### src/rtl/inspect_sequencer_if.sv
// Sequencer <-> quality classifier link: latched sensor flags out, one-hot grade back.
interface inspect_sequencer_if;
  logic [2:0] sens_o;      // {color, size, weight}
  logic       sens_vld_o;  // 1-cycle strobe: sens_o newly loaded
  logic [2:0] grade_i;     // one-hot {high, medium, low}

  modport master (
    output sens_o,
    output sens_vld_o,
    input  grade_i
  );

  modport slave (
    input  sens_o,
    input  sens_vld_o,
    output grade_i
  );
endinterface

### src/rtl/inspect_sequencer.sv
// Per-item inspection sequencer: settle, sample sensors, wait for the classifier grade,
// drive the reject diverter. Optional statistics counters under INSPECT_STATS_EN.
module inspect_sequencer #(
  parameter int unsigned SETTLE_CYC = 8,
  parameter int unsigned GRADE_LAT  = 2,
  parameter int unsigned EJECT_CYC  = 16,
  parameter int unsigned CNT_W      = 8
) (
  input  logic                 clk,
  input  logic                 rst,
  input  logic                 item_i,
  input  logic                 weight_i,
  input  logic                 size_i,
  input  logic                 color_i,
  inspect_sequencer_if.master  cls,
  output logic [1:0]           grade_o,
  output logic                 done_o,
  output logic                 reject_o,
  output logic                 abort_o,
  output logic                 err_o,
  output logic                 busy_o,
  input  logic [1:0]           cnt_sel_i,
  output logic [CNT_W-1:0]     cnt_o
);

  localparam int unsigned MAX_SG  = (SETTLE_CYC > GRADE_LAT) ? SETTLE_CYC : GRADE_LAT;
  localparam int unsigned MAX_CYC = (MAX_SG > EJECT_CYC) ? MAX_SG : EJECT_CYC;
  localparam int unsigned TW      = (MAX_CYC > 1) ? $clog2(MAX_CYC) : 1;

  localparam logic [TW-1:0] SETTLE_LAST = TW'(SETTLE_CYC - 1);
  localparam logic [TW-1:0] GRADE_LAST  = TW'(GRADE_LAT - 1);
  localparam logic [TW-1:0] EJECT_LAST  = TW'(EJECT_CYC - 1);

  typedef enum logic [2:0] {
    S_IDLE,
    S_SETTLE,
    S_SAMPLE,
    S_GRADE,
    S_EJECT,
    S_WAIT_CLR
  } state_t;

  state_t          r_state, w_state_nxt;
  logic [TW-1:0]   r_cnt, w_cnt_nxt;
  logic            r_item_q;
  logic            r_armed;
  logic [2:0]      r_sens;
  logic            r_sens_vld;
  logic [1:0]      r_grade;
  logic            r_done;
  logic            r_err;
  logic            r_abort;
  logic            r_reject;

  logic            w_rise;
  logic            w_abort;
  logic            w_load;
  logic            w_take;
  logic [1:0]      w_grade_dec;
  logic            w_grade_bad;

  // r_armed stays low after reset until item_i is seen low, so an item that was
  // present across reset must clear and rise again before it is inspected.
  assign w_rise = item_i & ~r_item_q & r_armed;

  always_comb begin
    w_grade_dec = 2'd1;
    w_grade_bad = 1'b0;
    case (cls.grade_i)
      3'b001:  w_grade_dec = 2'd1;
      3'b010:  w_grade_dec = 2'd2;
      3'b100:  w_grade_dec = 2'd3;
      default: w_grade_bad = 1'b1;
    endcase
  end

  always_ff @(posedge clk) begin
    if (rst) begin
      r_state <= S_IDLE;
      r_cnt   <= '0;
    end else begin
      r_state <= w_state_nxt;
      r_cnt   <= w_cnt_nxt;
    end
  end

  always_comb begin
    w_state_nxt = r_state;
    w_cnt_nxt   = r_cnt + TW'(1);
    w_abort     = 1'b0;
    w_load      = 1'b0;
    w_take      = 1'b0;
    case (r_state)
      S_IDLE: begin
        w_cnt_nxt = '0;
        if (w_rise) w_state_nxt = S_SETTLE;
      end
      S_SETTLE: begin
        if (!item_i) begin
          w_abort     = 1'b1;
          w_cnt_nxt   = '0;
          w_state_nxt = S_IDLE;
        end else if (r_cnt == SETTLE_LAST) begin
          w_cnt_nxt   = '0;
          w_state_nxt = S_SAMPLE;
        end
      end
      S_SAMPLE: begin
        w_load      = 1'b1;
        w_cnt_nxt   = '0;
        w_state_nxt = S_GRADE;
      end
      S_GRADE: begin
        if (r_cnt == GRADE_LAST) begin
          w_take      = 1'b1;
          w_cnt_nxt   = '0;
          w_state_nxt = (w_grade_dec == 2'd1) ? S_EJECT : S_WAIT_CLR;
        end
      end
      S_EJECT: begin
        if (r_cnt == EJECT_LAST) begin
          w_cnt_nxt   = '0;
          w_state_nxt = S_WAIT_CLR;
        end
      end
      S_WAIT_CLR: begin
        w_cnt_nxt = '0;
        if (!item_i) w_state_nxt = S_IDLE;
      end
      default: begin
        w_cnt_nxt   = '0;
        w_state_nxt = S_IDLE;
      end
    endcase
  end

  always_ff @(posedge clk) begin
    if (rst) begin
      r_item_q   <= 1'b0;
      r_armed    <= 1'b0;
      r_sens     <= '0;
      r_sens_vld <= 1'b0;
      r_grade    <= '0;
      r_done     <= 1'b0;
      r_err      <= 1'b0;
      r_abort    <= 1'b0;
      r_reject   <= 1'b0;
    end else begin
      r_item_q   <= item_i;
      r_armed    <= r_armed | ~item_i;
      r_sens_vld <= w_load;
      if (w_load) r_sens <= {color_i, size_i, weight_i};
      r_done     <= w_take;
      r_err      <= w_take & w_grade_bad;
      if (w_take) r_grade <= w_grade_dec;
      r_abort    <= w_abort;
      // Registered from the state, so the diverter rises the cycle after done_o.
      r_reject   <= (r_state == S_EJECT);
    end
  end

  assign cls.sens_o     = r_sens;
  assign cls.sens_vld_o = r_sens_vld;
  assign grade_o        = r_grade;
  assign done_o         = r_done;
  assign err_o          = r_err;
  assign abort_o        = r_abort;
  assign reject_o       = r_reject;
  assign busy_o         = (r_state != S_IDLE);

`ifdef INSPECT_STATS_EN
  logic [CNT_W-1:0] r_stat [4];
  logic [1:0]       w_stat_idx;

  assign w_stat_idx = w_grade_dec - 2'd1;

  // Index 0..2 follow the grade, index 3 counts errors; an error also lands in low.
  always_ff @(posedge clk) begin
    if (rst) begin
      for (int unsigned k = 0; k < 4; k++) r_stat[k] <= '0;
    end else if (w_take) begin
      if (r_stat[w_stat_idx] != '1) r_stat[w_stat_idx] <= r_stat[w_stat_idx] + CNT_W'(1);
      if (w_grade_bad && (r_stat[3] != '1)) r_stat[3] <= r_stat[3] + CNT_W'(1);
    end
  end

  assign cnt_o = r_stat[cnt_sel_i];
`else
  logic [1:0] w_unused_sel;
  assign w_unused_sel = cnt_sel_i;
  assign cnt_o        = '0;
`endif

endmodule

### src/flat_wrapper.sv
// flat-port wrapper written by rule: the top's interface ports become plain ports
module inspect_sequencer_flat 
#(
  parameter int unsigned SETTLE_CYC = 8,
  parameter int unsigned GRADE_LAT  = 2,
  parameter int unsigned EJECT_CYC  = 16,
  parameter int unsigned CNT_W      = 8
)
  (clk, rst, item_i, weight_i, size_i, color_i, grade_o, done_o, reject_o, abort_o, err_o, busy_o, cnt_sel_i, cnt_o, cls_sens_o, cls_sens_vld_o, cls_grade_i);
  inspect_sequencer_if cls_i ();
  input  logic clk;
  input  logic rst;
  input  logic item_i;
  input  logic weight_i;
  input  logic size_i;
  input  logic color_i;
  output logic [1:0] grade_o;
  output logic done_o;
  output logic reject_o;
  output logic abort_o;
  output logic err_o;
  output logic busy_o;
  input  logic [1:0] cnt_sel_i;
  output logic [CNT_W-1:0] cnt_o;
  output wire logic [$bits(cls_i.sens_o)-1:0] cls_sens_o;
  output wire logic [$bits(cls_i.sens_vld_o)-1:0] cls_sens_vld_o;
  input wire logic [$bits(cls_i.grade_i)-1:0] cls_grade_i;
  assign cls_sens_o = cls_i.sens_o;
  assign cls_sens_vld_o = cls_i.sens_vld_o;
  assign cls_i.grade_i = cls_grade_i;
  inspect_sequencer #(.SETTLE_CYC(SETTLE_CYC), .GRADE_LAT(GRADE_LAT), .EJECT_CYC(EJECT_CYC), .CNT_W(CNT_W)) u_core (.clk(clk), .rst(rst), .item_i(item_i), .weight_i(weight_i), .size_i(size_i), .color_i(color_i), .cls(cls_i), .grade_o(grade_o), .done_o(done_o), .reject_o(reject_o), .abort_o(abort_o), .err_o(err_o), .busy_o(busy_o), .cnt_sel_i(cnt_sel_i), .cnt_o(cnt_o));
endmodule
### config.mk
export PLATFORM = ihp-sg13g2
export DESIGN_NAME = inspect_sequencer_flat
export DESIGN_NICKNAME = d
export VERILOG_FILES = /design/src/rtl/inspect_sequencer_if.sv /design/src/rtl/inspect_sequencer.sv /design/src/flat_wrapper.sv
export SDC_FILE = /design/constraint.sdc
export NUM_CORES = 1
export LEC_CHECK = 0
export BUFFER_PORTS_ARGS = -buffer_cell sg13g2_buf_2
export CAP_MARGIN = 20
export CORE_MARGIN = 20
export CORE_UTILIZATION = 39
export DETAILED_ROUTE_END_ITERATION = 7
export SLEW_MARGIN = 10
export SYNTH_ARGS = -nofsm -noshare
export SYNTH_HDL_FRONTEND = slang
export SYNTH_SLANG_ARGS = --single-unit
### constraint.sdc
create_clock -name clk -period 1.34 [get_ports clk]
set_input_delay 0.134 -clock clk [delete_from_list [all_inputs] [get_ports clk]]
set_output_delay 0.134 -clock clk [all_outputs]
set_load 0.01 [all_outputs]
# Word-level counts from Yosys, hierarchy flattened
# Index checks and enable logic that the tools add are counted.
# word_totals
ff_bits,19
wordCells,60
# classes
n_addsub,1
n_eq_ne,17
muxes,19
n_bitwise,7
reduce_logical,5
# op_table
op,n
2-to-1 mux 3 bit,6
one-hot mux 3 bit (6 select lines),1
2-to-1 mux 4 bit,4
one-hot mux 4 bit (3 select lines),1
"== test 3 x 2 -> 1 bit, second input constant",3
"== test 3 bit, second input constant",3
"== test 3 x 1 -> 1 bit, second input constant",2
2-to-1 mux 1 bit,6
"inequality test 2 x 1 -> 1 bit, second input constant",3
AND reduction 5 bit,1
"adder 4 x 1 -> 4 bit, second input constant",1
"== test 4 x 1 -> 1 bit, second input constant",1
"== test 4 x 3 -> 1 bit, second input constant",1
"== test 4 bit, second input constant",1
one-hot mux 2 bit (2 select lines),1
bitwise AND 1 bit,3
zero test 3 bit,1
"inequality test 3 x 2 -> 1 bit, second input constant",1
NOT 1 bit,3
nonzero test 3 bit,1
OR reduction 3 bit,1
"== test 2 x 1 -> 1 bit, second input constant",1
"inequality test 2 bit, second input constant",1
OR reduction 2 bit,1
OR 1 bit,1

# Logic depth before layout (Yosys ltp)
# Gate-level depths: netlist (run 1).
# logic_depth
word_depth,6
ltp_mapped,5

# Least setup slack after synthesis (run 1)
# Ideal clock, no wire load.
# synth_timing
path_type,reg-to-reg
start,reg u_core.r_state[0]
end,reg u_core.r_state[0]
setup_time_ns,0.122
arrival_ns,0.901
required_time_ns,1.218
path_slack_ns,0.317
path_stages_with_launch,6
cell_sequence,dfrbpq_1 -> nor2b_1 -> and3_1 -> a221oi_1 -> o21ai_1 -> mux2_1
# synth_between
elab_chain_cells,3
word_cells_on_any_way,13
# synth_lines
element,line,rtl
start: declaration,inspect_sequencer.sv:43,"state_t r_state, w_state_nxt;"
start signal: assignment,inspect_sequencer.sv:82,r_state <= w_state_nxt;
"== test 3 x 1 -> 1 bit, or another cell as far along",inspect_sequencer.sv:93,case (r_state)
"inequality test 3 x 2 -> 1 bit (no source line), or another cell as far along",n/a,
AND reduction 5 bit (no source line),n/a,
# Parallel ways exist; a longest one is shown, timed or not.
# A chain may end at the register's enable or synchronous reset.

# Worst setup path after layout (run 1)
# Ends and elaborated chain as after synthesis.

==> flow_summary.json, run 1 <==
{
  "fin_worst_skew_ns": 0.006780,
  "rsz0062_at_grt": "no",
  "power_density_nw_per_um2": 556.3,
  "cts.hold.buffers_added": 0,
  "grt.total_usage_pct": 4.091,
  "drv_slew": 0,
  "synthTopCellsByArea": "dfrbpq_1 54%, buf_1 4.7%, a21oi_1 4.2%",
  "yosysSeqAreaShare_pct": 54.29,
  "drv_fanout": 0,
  "route.vias.total": 763,
  "fin_crit_ns": 1.171,
  "fp-row-count": 16,
  "ys_types": 23,
  "cts_tree": "built",
  "place_inst": 144,
  "netlist_instances": 107,
  "nNetsFinal": 162,
  "reg2reg_to": "u_core.r_state[0]",
  "timing.final.crit_share_pct": 87.37,
  "ios": 30,
  "grt_pass1_vias": 790,
  "dp_hpwl_mm": 2.364,
  "drt-metal2-wl_mm": 1.787,
  "setup_viol": 0,
  "r2r_start": "u_core.r_state[0]",
  "cts_root_buf": "buf_2",
  "final_cells": 150,
  "start_kind": "flip-flop",
  "drtIter0Drc": 62,
  "critPathLaunch": "u_core.r_state[0]",
  "status": "completed",
  "antenna_left": 0,
  "core_um2": 3977,
  "synth_area_um2": 1715,
  "wl_metal3_mm": 1.188,
  "hold_ws_ns": 0.1111,
  "vias_per_cell": 5.087,
  "cp-end-kind": "flip-flop",
  "slowest_stage": "dfrbpq_1",
  "cts_buffers": 5,
  "grt_pass1_wl_mm": 4.737,
  "metal4_length_um": 21,
  "stdcell_area_um2": 2068,
  "insertion_delay_ns": 0.19,
  "clock.fmax_mhz": 854.2,
  "required_ns": 1.42,
  "cts_max_path_buffers": 2,
  "wirelength_mm": 2.997,
  "regToRegSetupSlack_ns": 0.17,
  "antenna_found_initial": 0,
  "ir_drop_v": 0.001762,
  "crit_chain": "nor2b_1, and3_1, a221oi_1, o21ai_1, mux2_1",
  "ys.flop_type": "dfrbpq_1",
  "yosysTopAreaCell": "dfrbpq_1",
  "grt_max_degree": 9,
  "post_dp_cell_area_um2": 2018,
  "synth_top_area_share_pct": 54.29,
  "crit_type": "flip-flop to flip-flop",
  "die_h_um": 106.3,
  "relSlewSlack_pct": 90.50,
  "diodes": 0,
  "synth_most_common_cell": "dfrbpq_1",
  "rr_worst_depth": 5,
  "cts_setup_buffers": 0,
  "timing.critical_path.fanout_max": 8,
  "clk_pin_slew_ns": 0.05,
  "synth_common_cells": "19 x dfrbpq_1, 11 x buf_1, 10 x nor2_1, 9 x inv_1, 9 x nand2_1",
  "holdPathEnd": "u_core.grade_o[1]",
  "layout-drive-gt1-share_pct": 16.00,
  "nWellTaps": 0,
  "max_cap_violations": 0,
  "routedWlPerCell_um": 19.98,
  "arrival_ns": 1.25,
  "holdPathStages": 2,
  "hold_path_class": "primary input to flip-flop",
  "max_stage_delay_ns": 0.27,
  "io_buffer_count": 19,
  "cts.sinks": 19,
  "fin_util_pct": 52.01,
  "fill_cells": 245,
  "firstDrtPassIters": 4,
  "dieArea_um2": 11300,
  "chipWidth_um": 106.3,
  "drc_errors": 0,
  "worst_slew_pin_slew_ns": 0.2383,
  "p_leak_nw": 122.6,
  "place_congestion": 0.4887,
  "yosysWarnings": 1,
  "grt_overflow": 0,
  "ys_ff_latch": 19,
  "start_util_pct": 43.11,
  "postCtsResizedCells": 0,
  "hp-start": "rst",
  "area_growth_pct": 20.64,
  "htreeDepth": 2,
  "tns_ns": 0,
  "final_hold_viol_count": 0,
  "synth.avg_cell_area_um2": 16.02
}
cell type report:
cell class              instances  area [µm²]  area share [%]
flip-flops and latches         19       930.8           45.00
clock inverters                 1       5.443          0.2632
multi-input cells              66       640.5           30.96
repair buffers                 23       201.4           9.737
inverters                       9       48.99           2.368
clock buffers                   5       45.36           2.193
tie cells                      27       196.0           9.474
report_power, final:
part           switching, mW  internal, mW  total (mW)
Clock                  0.116        0.0763       0.193
Sequential            0.0192         0.797       0.816
Combinational         0.0818        0.0603       0.142
per-layer routing:
| metal | track usage, % | vias up | part of all wire (%) |
|---|---|---|---|
| Metal4 | 0 | 0 | 0.70 |
| Metal1 | - | 428 | - |
| Metal3 | 6.024 | 12 | 40 |
| Metal5 | 0 | - | 0 |
| Metal2 | 10.98 | 323 | 60 |
how the worst max path moves through the flow:
stage	to	slack [ns]	cells after the start
after floorplan	u_core.r_state[0]	0.32	5
after global placement	u_core.r_state[0]	0.20	5
after detailed placement	u_core.r_state[0]	0.18	5
after CTS	u_core.r_state[0]	0.16	5
after global routing	u_core.r_state[0]	0.06	5
final	u_core.r_state[0]	0.17	5
per-stage QoR:
stage | setup slack [ns] | total power, mW
4_1_cts | 0.1644 | 1.158
5_1_grt | 0.06489 | 1.203
3_3_place_gp | 0.2027 | 0.9658
3_5_place_dp | 0.1790 | 0.9691
2_1_floorplan | 0.3165 | 0.9265
6_report | 0.1693 | 1.151
cell families (layout without fill, tap and decap cells):
logic type	Yosys count	after routing	share of synthesized area, %
AND/OR/NAND/NOR	45	45	23.07
buffers and inverters	20	38	7.513
XOR/XNOR	3	3	2.540
multiplexers	1	1	1.058
other	2	27	0.8466
flip-flops	19	19	54.29
AO/OA/AOI/OAI	17	17	10.69
critical path: cells and delay by family, from the launching register on:
family	cells	cell delay [ns]
compound gates	2	0.19
flops	1	0.27
mux	1	0.19
simple gates	2	0.41
placed cells by master (no fill, tap or decap), types with 3 or more instances in the layout:
master | synthesis | final
a221oi_1 | 4 | 4
o21ai_1 | 3 | 3
dfrbpq_1 | 19 | 19
buf_2 | 0 | 24
tiehi | 1 | 19
tielo | 1 | 8
nand3_1 | 4 | 4
inv_1 | 9 | 10
nor2_1 | 10 | 10
nor4_1 | 4 | 4
nand2b_1 | 3 | 3
a21oi_1 | 8 | 8
nor3_1 | 4 | 4
nor2b_1 | 5 | 5
buf_1 | 11 | 4
nand2_1 | 9 | 9
registers in the layout, summed over array words and instances (netlist names):
register	flops
u_core.done_o	1
u_core.grade_o	2
u_core.cls.sens_o	3
u_core.r_state	3
u_core.err_o	1
u_core.reject_o	1
u_core.abort_o	1
u_core.r_armed	1
u_core.cls.sens_vld_o	1
u_core.r_item_q	1
u_core.r_cnt	4
No activity file was read; power rests on OpenSTA's default activity.
==> run 2: changes to the inputs <==
--- a/config.mk
+++ b/config.mk
@@ -5,11 +5,14 @@
 export SDC_FILE = /design/constraint.sdc
 export NUM_CORES = 1
 export LEC_CHECK = 0
+export ABC_CLOCK_PERIOD_IN_PS = 1340
 export BUFFER_PORTS_ARGS = -buffer_cell sg13g2_buf_2
 export CAP_MARGIN = 20
-export CORE_MARGIN = 20
-export CORE_UTILIZATION = 39
+export CORE_AREA = 20 20 83 86
 export DETAILED_ROUTE_END_ITERATION = 7
+export DIE_AREA = 0 0 103 106
+export GPL_TIMING_DRIVEN = 0
+export PLACE_DENSITY = 0.7
 export SLEW_MARGIN = 10
 export SYNTH_ARGS = -nofsm -noshare
 export SYNTH_HDL_FRONTEND = slang
==> run 2 against run 1 <==
Effect of this change:
- setup slack worse by 0.069 ns
- global-route usage rose by 0.34 points
- critical endpoint unchanged
- worst hold slack improved by 0.0019 ns
- largest cell class unchanged
==> flow_summary.json, run 2 (synthesis results as in run 1) <==
{
  "hold_path_class": "primary input to flip-flop",
  "ir_drop_v": 0.003703,
  "metal4_length_um": 58,
  "cts_tree": "built",
  "cts_root_buf": "buf_2",
  "top_layer": "Metal4",
  "rsz0062_at_grt": "no",
  "grt_max_degree": 9,
  "dpl_worst_slack_ns": 0.1244,
  "cts.hold.buffers_added": 0,
  "chipWidth_um": 103,
  "hp-start": "weight_i",
  "fin_total_pwr_mw": 1.163,
  "holdPathStages": 3,
  "fin_worst_skew_ns": 0.008491,
  "firstDrtPassIters": 4,
  "layout_setup_ws_ns": 0.09999,
  "final_hold_viol_count": 0,
  "grt_pass1_wl_mm": 5.040,
  "max_stage_delay_ns": 0.27,
  "path_delay_family": "simple AND/OR/NAND/NOR gates",
  "ios": 30,
  "dp_hpwl_mm": 2.509,
  "wirelength_mm": 3.142,
  "clock.fmax_mhz": 806.4,
  "reg2reg_to": "u_core.r_state[0]",
  "antenna_left": 0,
  "fill_cells": 219,
  "rr_worst_depth": 5,
  "route.vias.total": 781,
  "start_util_pct": 45.43,
  "drv_fanout": 0,
  "cp-end-kind": "flip-flop",
  "cts_max_path_buffers": 2,
  "final_cell_mix": "23 x buf_2, 19 x dfrbpq_1, 19 x tiehi",
  "diodes": 0,
  "insertion_delay_ns": 0.19,
  "cts.sinks": 19,
  "timing.final.crit_share_pct": 92.54,
  "p_leak_nw": 108.7,
  "multi_input_area_um2": 645.9,
  "postCtsResizedCells": 0,
  "drtIter0Drc": 52,
  "setup_viol": 0,
  "area_growth_pct": 24.66,
  "final_common_cell": "buf_2",
  "slowest_stage": "dfrbpq_1",
  "power_density_nw_per_um2": 544.3,
  "layout-drive-gt1-share_pct": 15.09,
  "fp-row-count": 16,
  "io_buffer_count": 18,
  "timing.critical_path.fanout_max": 8,
  "grt_pass1_vias": 816,
  "nWellTaps": 0,
  "routedWlPerCell_um": 19.76,
  "holdPathEnd": "u_core.cls.sens_o[0]",
  "r2r_start": "u_core.r_state[0]",
  "dieArea_um2": 10920,
  "seqCellArea_um2": 930.8,
  "relSlewSlack_pct": 90.84,
  "drc_errors": 0,
  "tns_ns": 0,
  "vias_per_cell": 4.912,
  "core_um2": 3774,
  "required_ns": 1.42,
  "place_congestion": 0.5057,
  "status": "completed",
  "crit_chain": "nor2b_1, and3_1, a221oi_1, o21ai_1, mux2_1",
  "grt.total_usage_pct": 4.431,
  "drt-metal2-wl_mm": 1.900,
  "largest_register_ffs": 4,
  "drv_slew": 0,
  "start_kind": "flip-flop",
  "crit_type": "flip-flop to flip-flop",
  "grt_overflow": 0,
  "regToRegSetupSlack_ns": 0.1,
  "regMostFlops": "u_core.r_cnt",
  "antenna_found_initial": 0,
  "clk_pin_slew_ns": 0.06,
  "cp.buffers_inverters": 0,
  "cts_setup_buffers": 0,
  "hold_ws_ns": 0.1130,
  "nNetsFinal": 171,
  "fin_crit_ns": 1.240,
  "arrival_ns": 1.32,
  "wl_metal3_mm": 1.182,
  "cts_buffers": 5,
  "die_h_um": 106,
  "worst_slew_pin_slew_ns": 0.2298,
  "htreeDepth": 2,
  "max_cap_violations": 0
}
==> run 2: worst max path at each step <==
stage	from	endpoint	slack [ns]	cells after the start
CTS	u_core.r_state[0]	u_core.r_state[0]	0.11	5
detailed placement	u_core.r_state[0]	u_core.r_state[0]	0.12	5
global route	u_core.r_cnt[0]	u_core.r_state[1]	0.03	5
finish	u_core.r_state[0]	u_core.r_state[0]	0.1	5
global placement	u_core.r_state[0]	u_core.r_state[0]	0.19	5
floorplan	u_core.r_state[0]	u_core.r_state[0]	0.32	5
==> run 2: cell type report <==
cell class / instances / area share (%)
sequential: 19 / 43.55
multi-input combinational: 66 / 30.22
tie: 27 / 9.168
timing repair buffer: 21 / 8.659
buffer: 11 / 3.735
inverter: 9 / 2.292
clock buffer: 5 / 2.122
clock inverter: 1 / 0.2547
==> run 2: through the flow <==
| step | cell area (µm²) | utilization (%) | cells |
|---|---|---|---|
| final | 2137 | 56.63 | 159 |
| after global placement | 2059 | 54.57 | 150 |
| after detailed placement | 2081 | 55.14 | 153 |
| after CTS | 2132 | 56.49 | 159 |
| after global routing | 2137 | 56.63 | 159 |
| after floorplan | 1896 | - | 132 |
==> run 2: metal layers <==
layer | vias to the layer above | GRT usage [%]
Metal1 | 445 | -
Metal2 | 319 | 12.87
Metal3 | 17 | 5.925
Metal4 | 0 | 0
Metal5 | - | 0
==> run 2: worst min-delay path, stage by stage <==
cell and delay (ns):
buf_2 0.06, nand3_1 0.03, a21oi_1 0.05
==> run 2: report_power, final <==
group          internal [mW]  switching [mW]
Combinational         0.0640          0.0878
Clock                 0.0764           0.120
Sequential             0.796          0.0193
Total                  0.937           0.227
==> run 3: changes to the inputs <==
--- a/config.mk
+++ b/config.mk
@@ -7,10 +7,10 @@
 export LEC_CHECK = 0
 export ABC_CLOCK_PERIOD_IN_PS = 1340
 export BUFFER_PORTS_ARGS = -buffer_cell sg13g2_buf_2
-export CAP_MARGIN = 20
-export CORE_AREA = 20 20 83 86
+export CAP_MARGIN = 30
+export CORE_AREA = 24 24 87 90
 export DETAILED_ROUTE_END_ITERATION = 7
-export DIE_AREA = 0 0 103 106
+export DIE_AREA = 0 0 111 114
 export GPL_TIMING_DRIVEN = 0
 export PLACE_DENSITY = 0.7
 export SLEW_MARGIN = 10
==> run 3 against run 2 <==
Effect of this change:
- die area is 16% higher
- combinational power hardly changed
- sequential share of layout area is 0.11 points higher
- setup slack better by 0.060 ns
- sequential power hardly changed
- fmax is 5.0% higher
- clock power is 3% lower
==> flow_summary.json, run 3 (synthesis results as in run 1) <==
{
  "status": "completed",
  "crit_type": "flip-flop to flip-flop",
  "route.vias.total": 761,
  "reg2reg_to": "u_core.r_state[0]",
  "final_common_cell": "buf_2",
  "nWellTaps": 0,
  "fin_util_pct": 56.06,
  "chipWidth_um": 111,
  "drv_slew": 0,
  "use_metal3_pct": 5.428,
  "regToRegSetupSlack_ns": 0.16,
  "setup_viol": 0,
  "antenna_left": 0,
  "cts_root_buf": "buf_2",
  "tns_ns": 0,
  "grt_max_degree": 9,
  "core_um2": 3803,
  "holdPathEnd": "u_core.cls.sens_o[0]",
  "grt_pass1_vias": 811,
  "metal4_length_um": 42,
  "worst_slew_pin_slew_ns": 0.2303,
  "fin_worst_skew_ns": 0.008634,
  "firstDrtPassIters": 4,
  "cts_tree": "built",
  "wirelength_mm": 3.128,
  "cts.hold.buffers_added": 0,
  "holdPathStages": 3,
  "wl_metal3_mm": 1.187,
  "hold_ws_ns": 0.1175,
  "rr_worst_depth": 5,
  "die_h_um": 114,
  "required_ns": 1.41,
  "grt.total_usage_pct": 3.870,
  "final_cell_mix": "23 x buf_2, 19 x dfrbpq_1, 19 x tiehi",
  "cts.sinks": 19,
  "place_inst": 153,
  "grtUsagemetal4_pct": 0,
  "postCtsResizedCells": 0,
  "r2r_start": "u_core.r_state[0]",
  "diodes": 0,
  "layout-drive-gt1-share_pct": 14.47,
  "p_leak_nw": 109.3,
  "clock.fmax_mhz": 847.1,
  "crit_chain": "nor2b_1, and3_1, a221oi_1, o21ai_1, mux2_1",
  "final_hold_viol_count": 0,
  "max_stage_delay_ns": 0.26,
  "clk_pin_slew_ns": 0.05,
  "htreeDepth": 2,
  "use_metal2_pct": 10.80,
  "power_density_nw_per_um2": 542.2,
  "antenna_found_initial": 0,
  "largest_register_ffs": 4,
  "drc_errors": 0,
  "cts_max_path_buffers": 2,
  "final_cells": 159,
  "dieArea_um2": 12650,
  "fin_crit_ns": 1.180,
  "cts_setup_buffers": 0,
  "drt-metal2-wl_mm": 1.898,
  "drv_fanout": 0,
  "start_util_pct": 45.09,
  "drtIter0Drc": 65,
  "timing.final.crit_share_pct": 88.09,
  "grt_overflow": 0,
  "io_buffer_count": 18,
  "hp-start": "weight_i",
  "arrival_ns": 1.25,
  "hold_path_class": "primary input to flip-flop",
  "insertion_delay_ns": 0.19,
  "cts_buffers": 5,
  "vias_per_cell": 4.786,
  "rsz0062_at_grt": "no",
  "start_kind": "flip-flop",
  "cp-end-kind": "flip-flop",
  "relSlewSlack_pct": 90.82,
  "slowest_stage": "dfrbpq_1",
  "fp-row-count": 16,
  "grt_pass1_wl_mm": 5.191,
  "top_usage_layer": "Metal2",
  "area_growth_pct": 24.34,
  "nNetsFinal": 171,
  "ir_drop_v": 0.003076,
  "max_cap_violations": 0,
  "ios": 30,
  "place_congestion": 0.4890,
  "dp_hpwl_mm": 2.569,
  "timing.critical_path.fanout_max": 8,
  "regMostFlops": "u_core.r_cnt",
  "routedWlPerCell_um": 19.67
}
[run 3: cell count changes in the layout (fill, tap and decap cells not counted)]
cell,before,now
a21oi_1,7,8
a21oi_2,1,0
[run 3: stage by stage]
step	instance area (µm²)	setup slack, ns	power (mW)
5_1_grt	2132	0.07422	1.213
2_1_floorplan	1896	0.3165	0.9265
6_report	2132	0.1595	1.156
3_5_place_dp	2081	0.1813	0.9743
3_3_place_gp	2059	0.1944	0.9683
4_1_cts	2132	0.1654	1.161
[run 3: worst max-delay path by stage]
stage	from	endpoint	slack, ns	cells after the start
2_1_floorplan	u_core.r_state[0]	u_core.r_state[0]	0.32	5
3_3_place_gp	u_core.r_state[0]	u_core.r_state[0]	0.19	5
3_5_place_dp	u_core.r_state[0]	u_core.r_state[0]	0.18	5
4_1_cts	u_core.r_state[0]	u_core.r_state[0]	0.17	5
5_1_grt	u_core.r_state[0]	u_core.r_state[0]	0.07	5
6_report	u_core.r_state[0]	u_core.r_state[0]	0.16	5
[run 3: power breakdown]
group,internal [mW],switching (mW),total (mW)
clock,0.0763,0.115,0.191
combinational,0.0640,0.0860,0.150
sequential,0.797,0.0180,0.815
[run 3: per-layer routing]
metal   part of all wire [%]  up-vias
Metal5                     0        -
Metal4                   1.3        0
Metal3                    38       15
Metal2                    61      300
Metal1                     -      446
[run 3: cell type report]
type	instances	area [µm²]
plain buffers	11	79.83
clock buffers	5	45.36
clock inverters	1	5.443
fillers	226	1671
inverters	9	48.99
multi-input cells	66	640.5
flip-flops and latches	19	930.8
tie cells	27	196.0
repair buffers	21	185.1
[run 3: critical path, delay by kind of cell, from the launching register on]
family	cells	cell delay (ns)
muxes	1	0.19
AOI/OAI and AO/OA	2	0.20
DFF	1	0.26
and+or+nand+nor	2	0.43
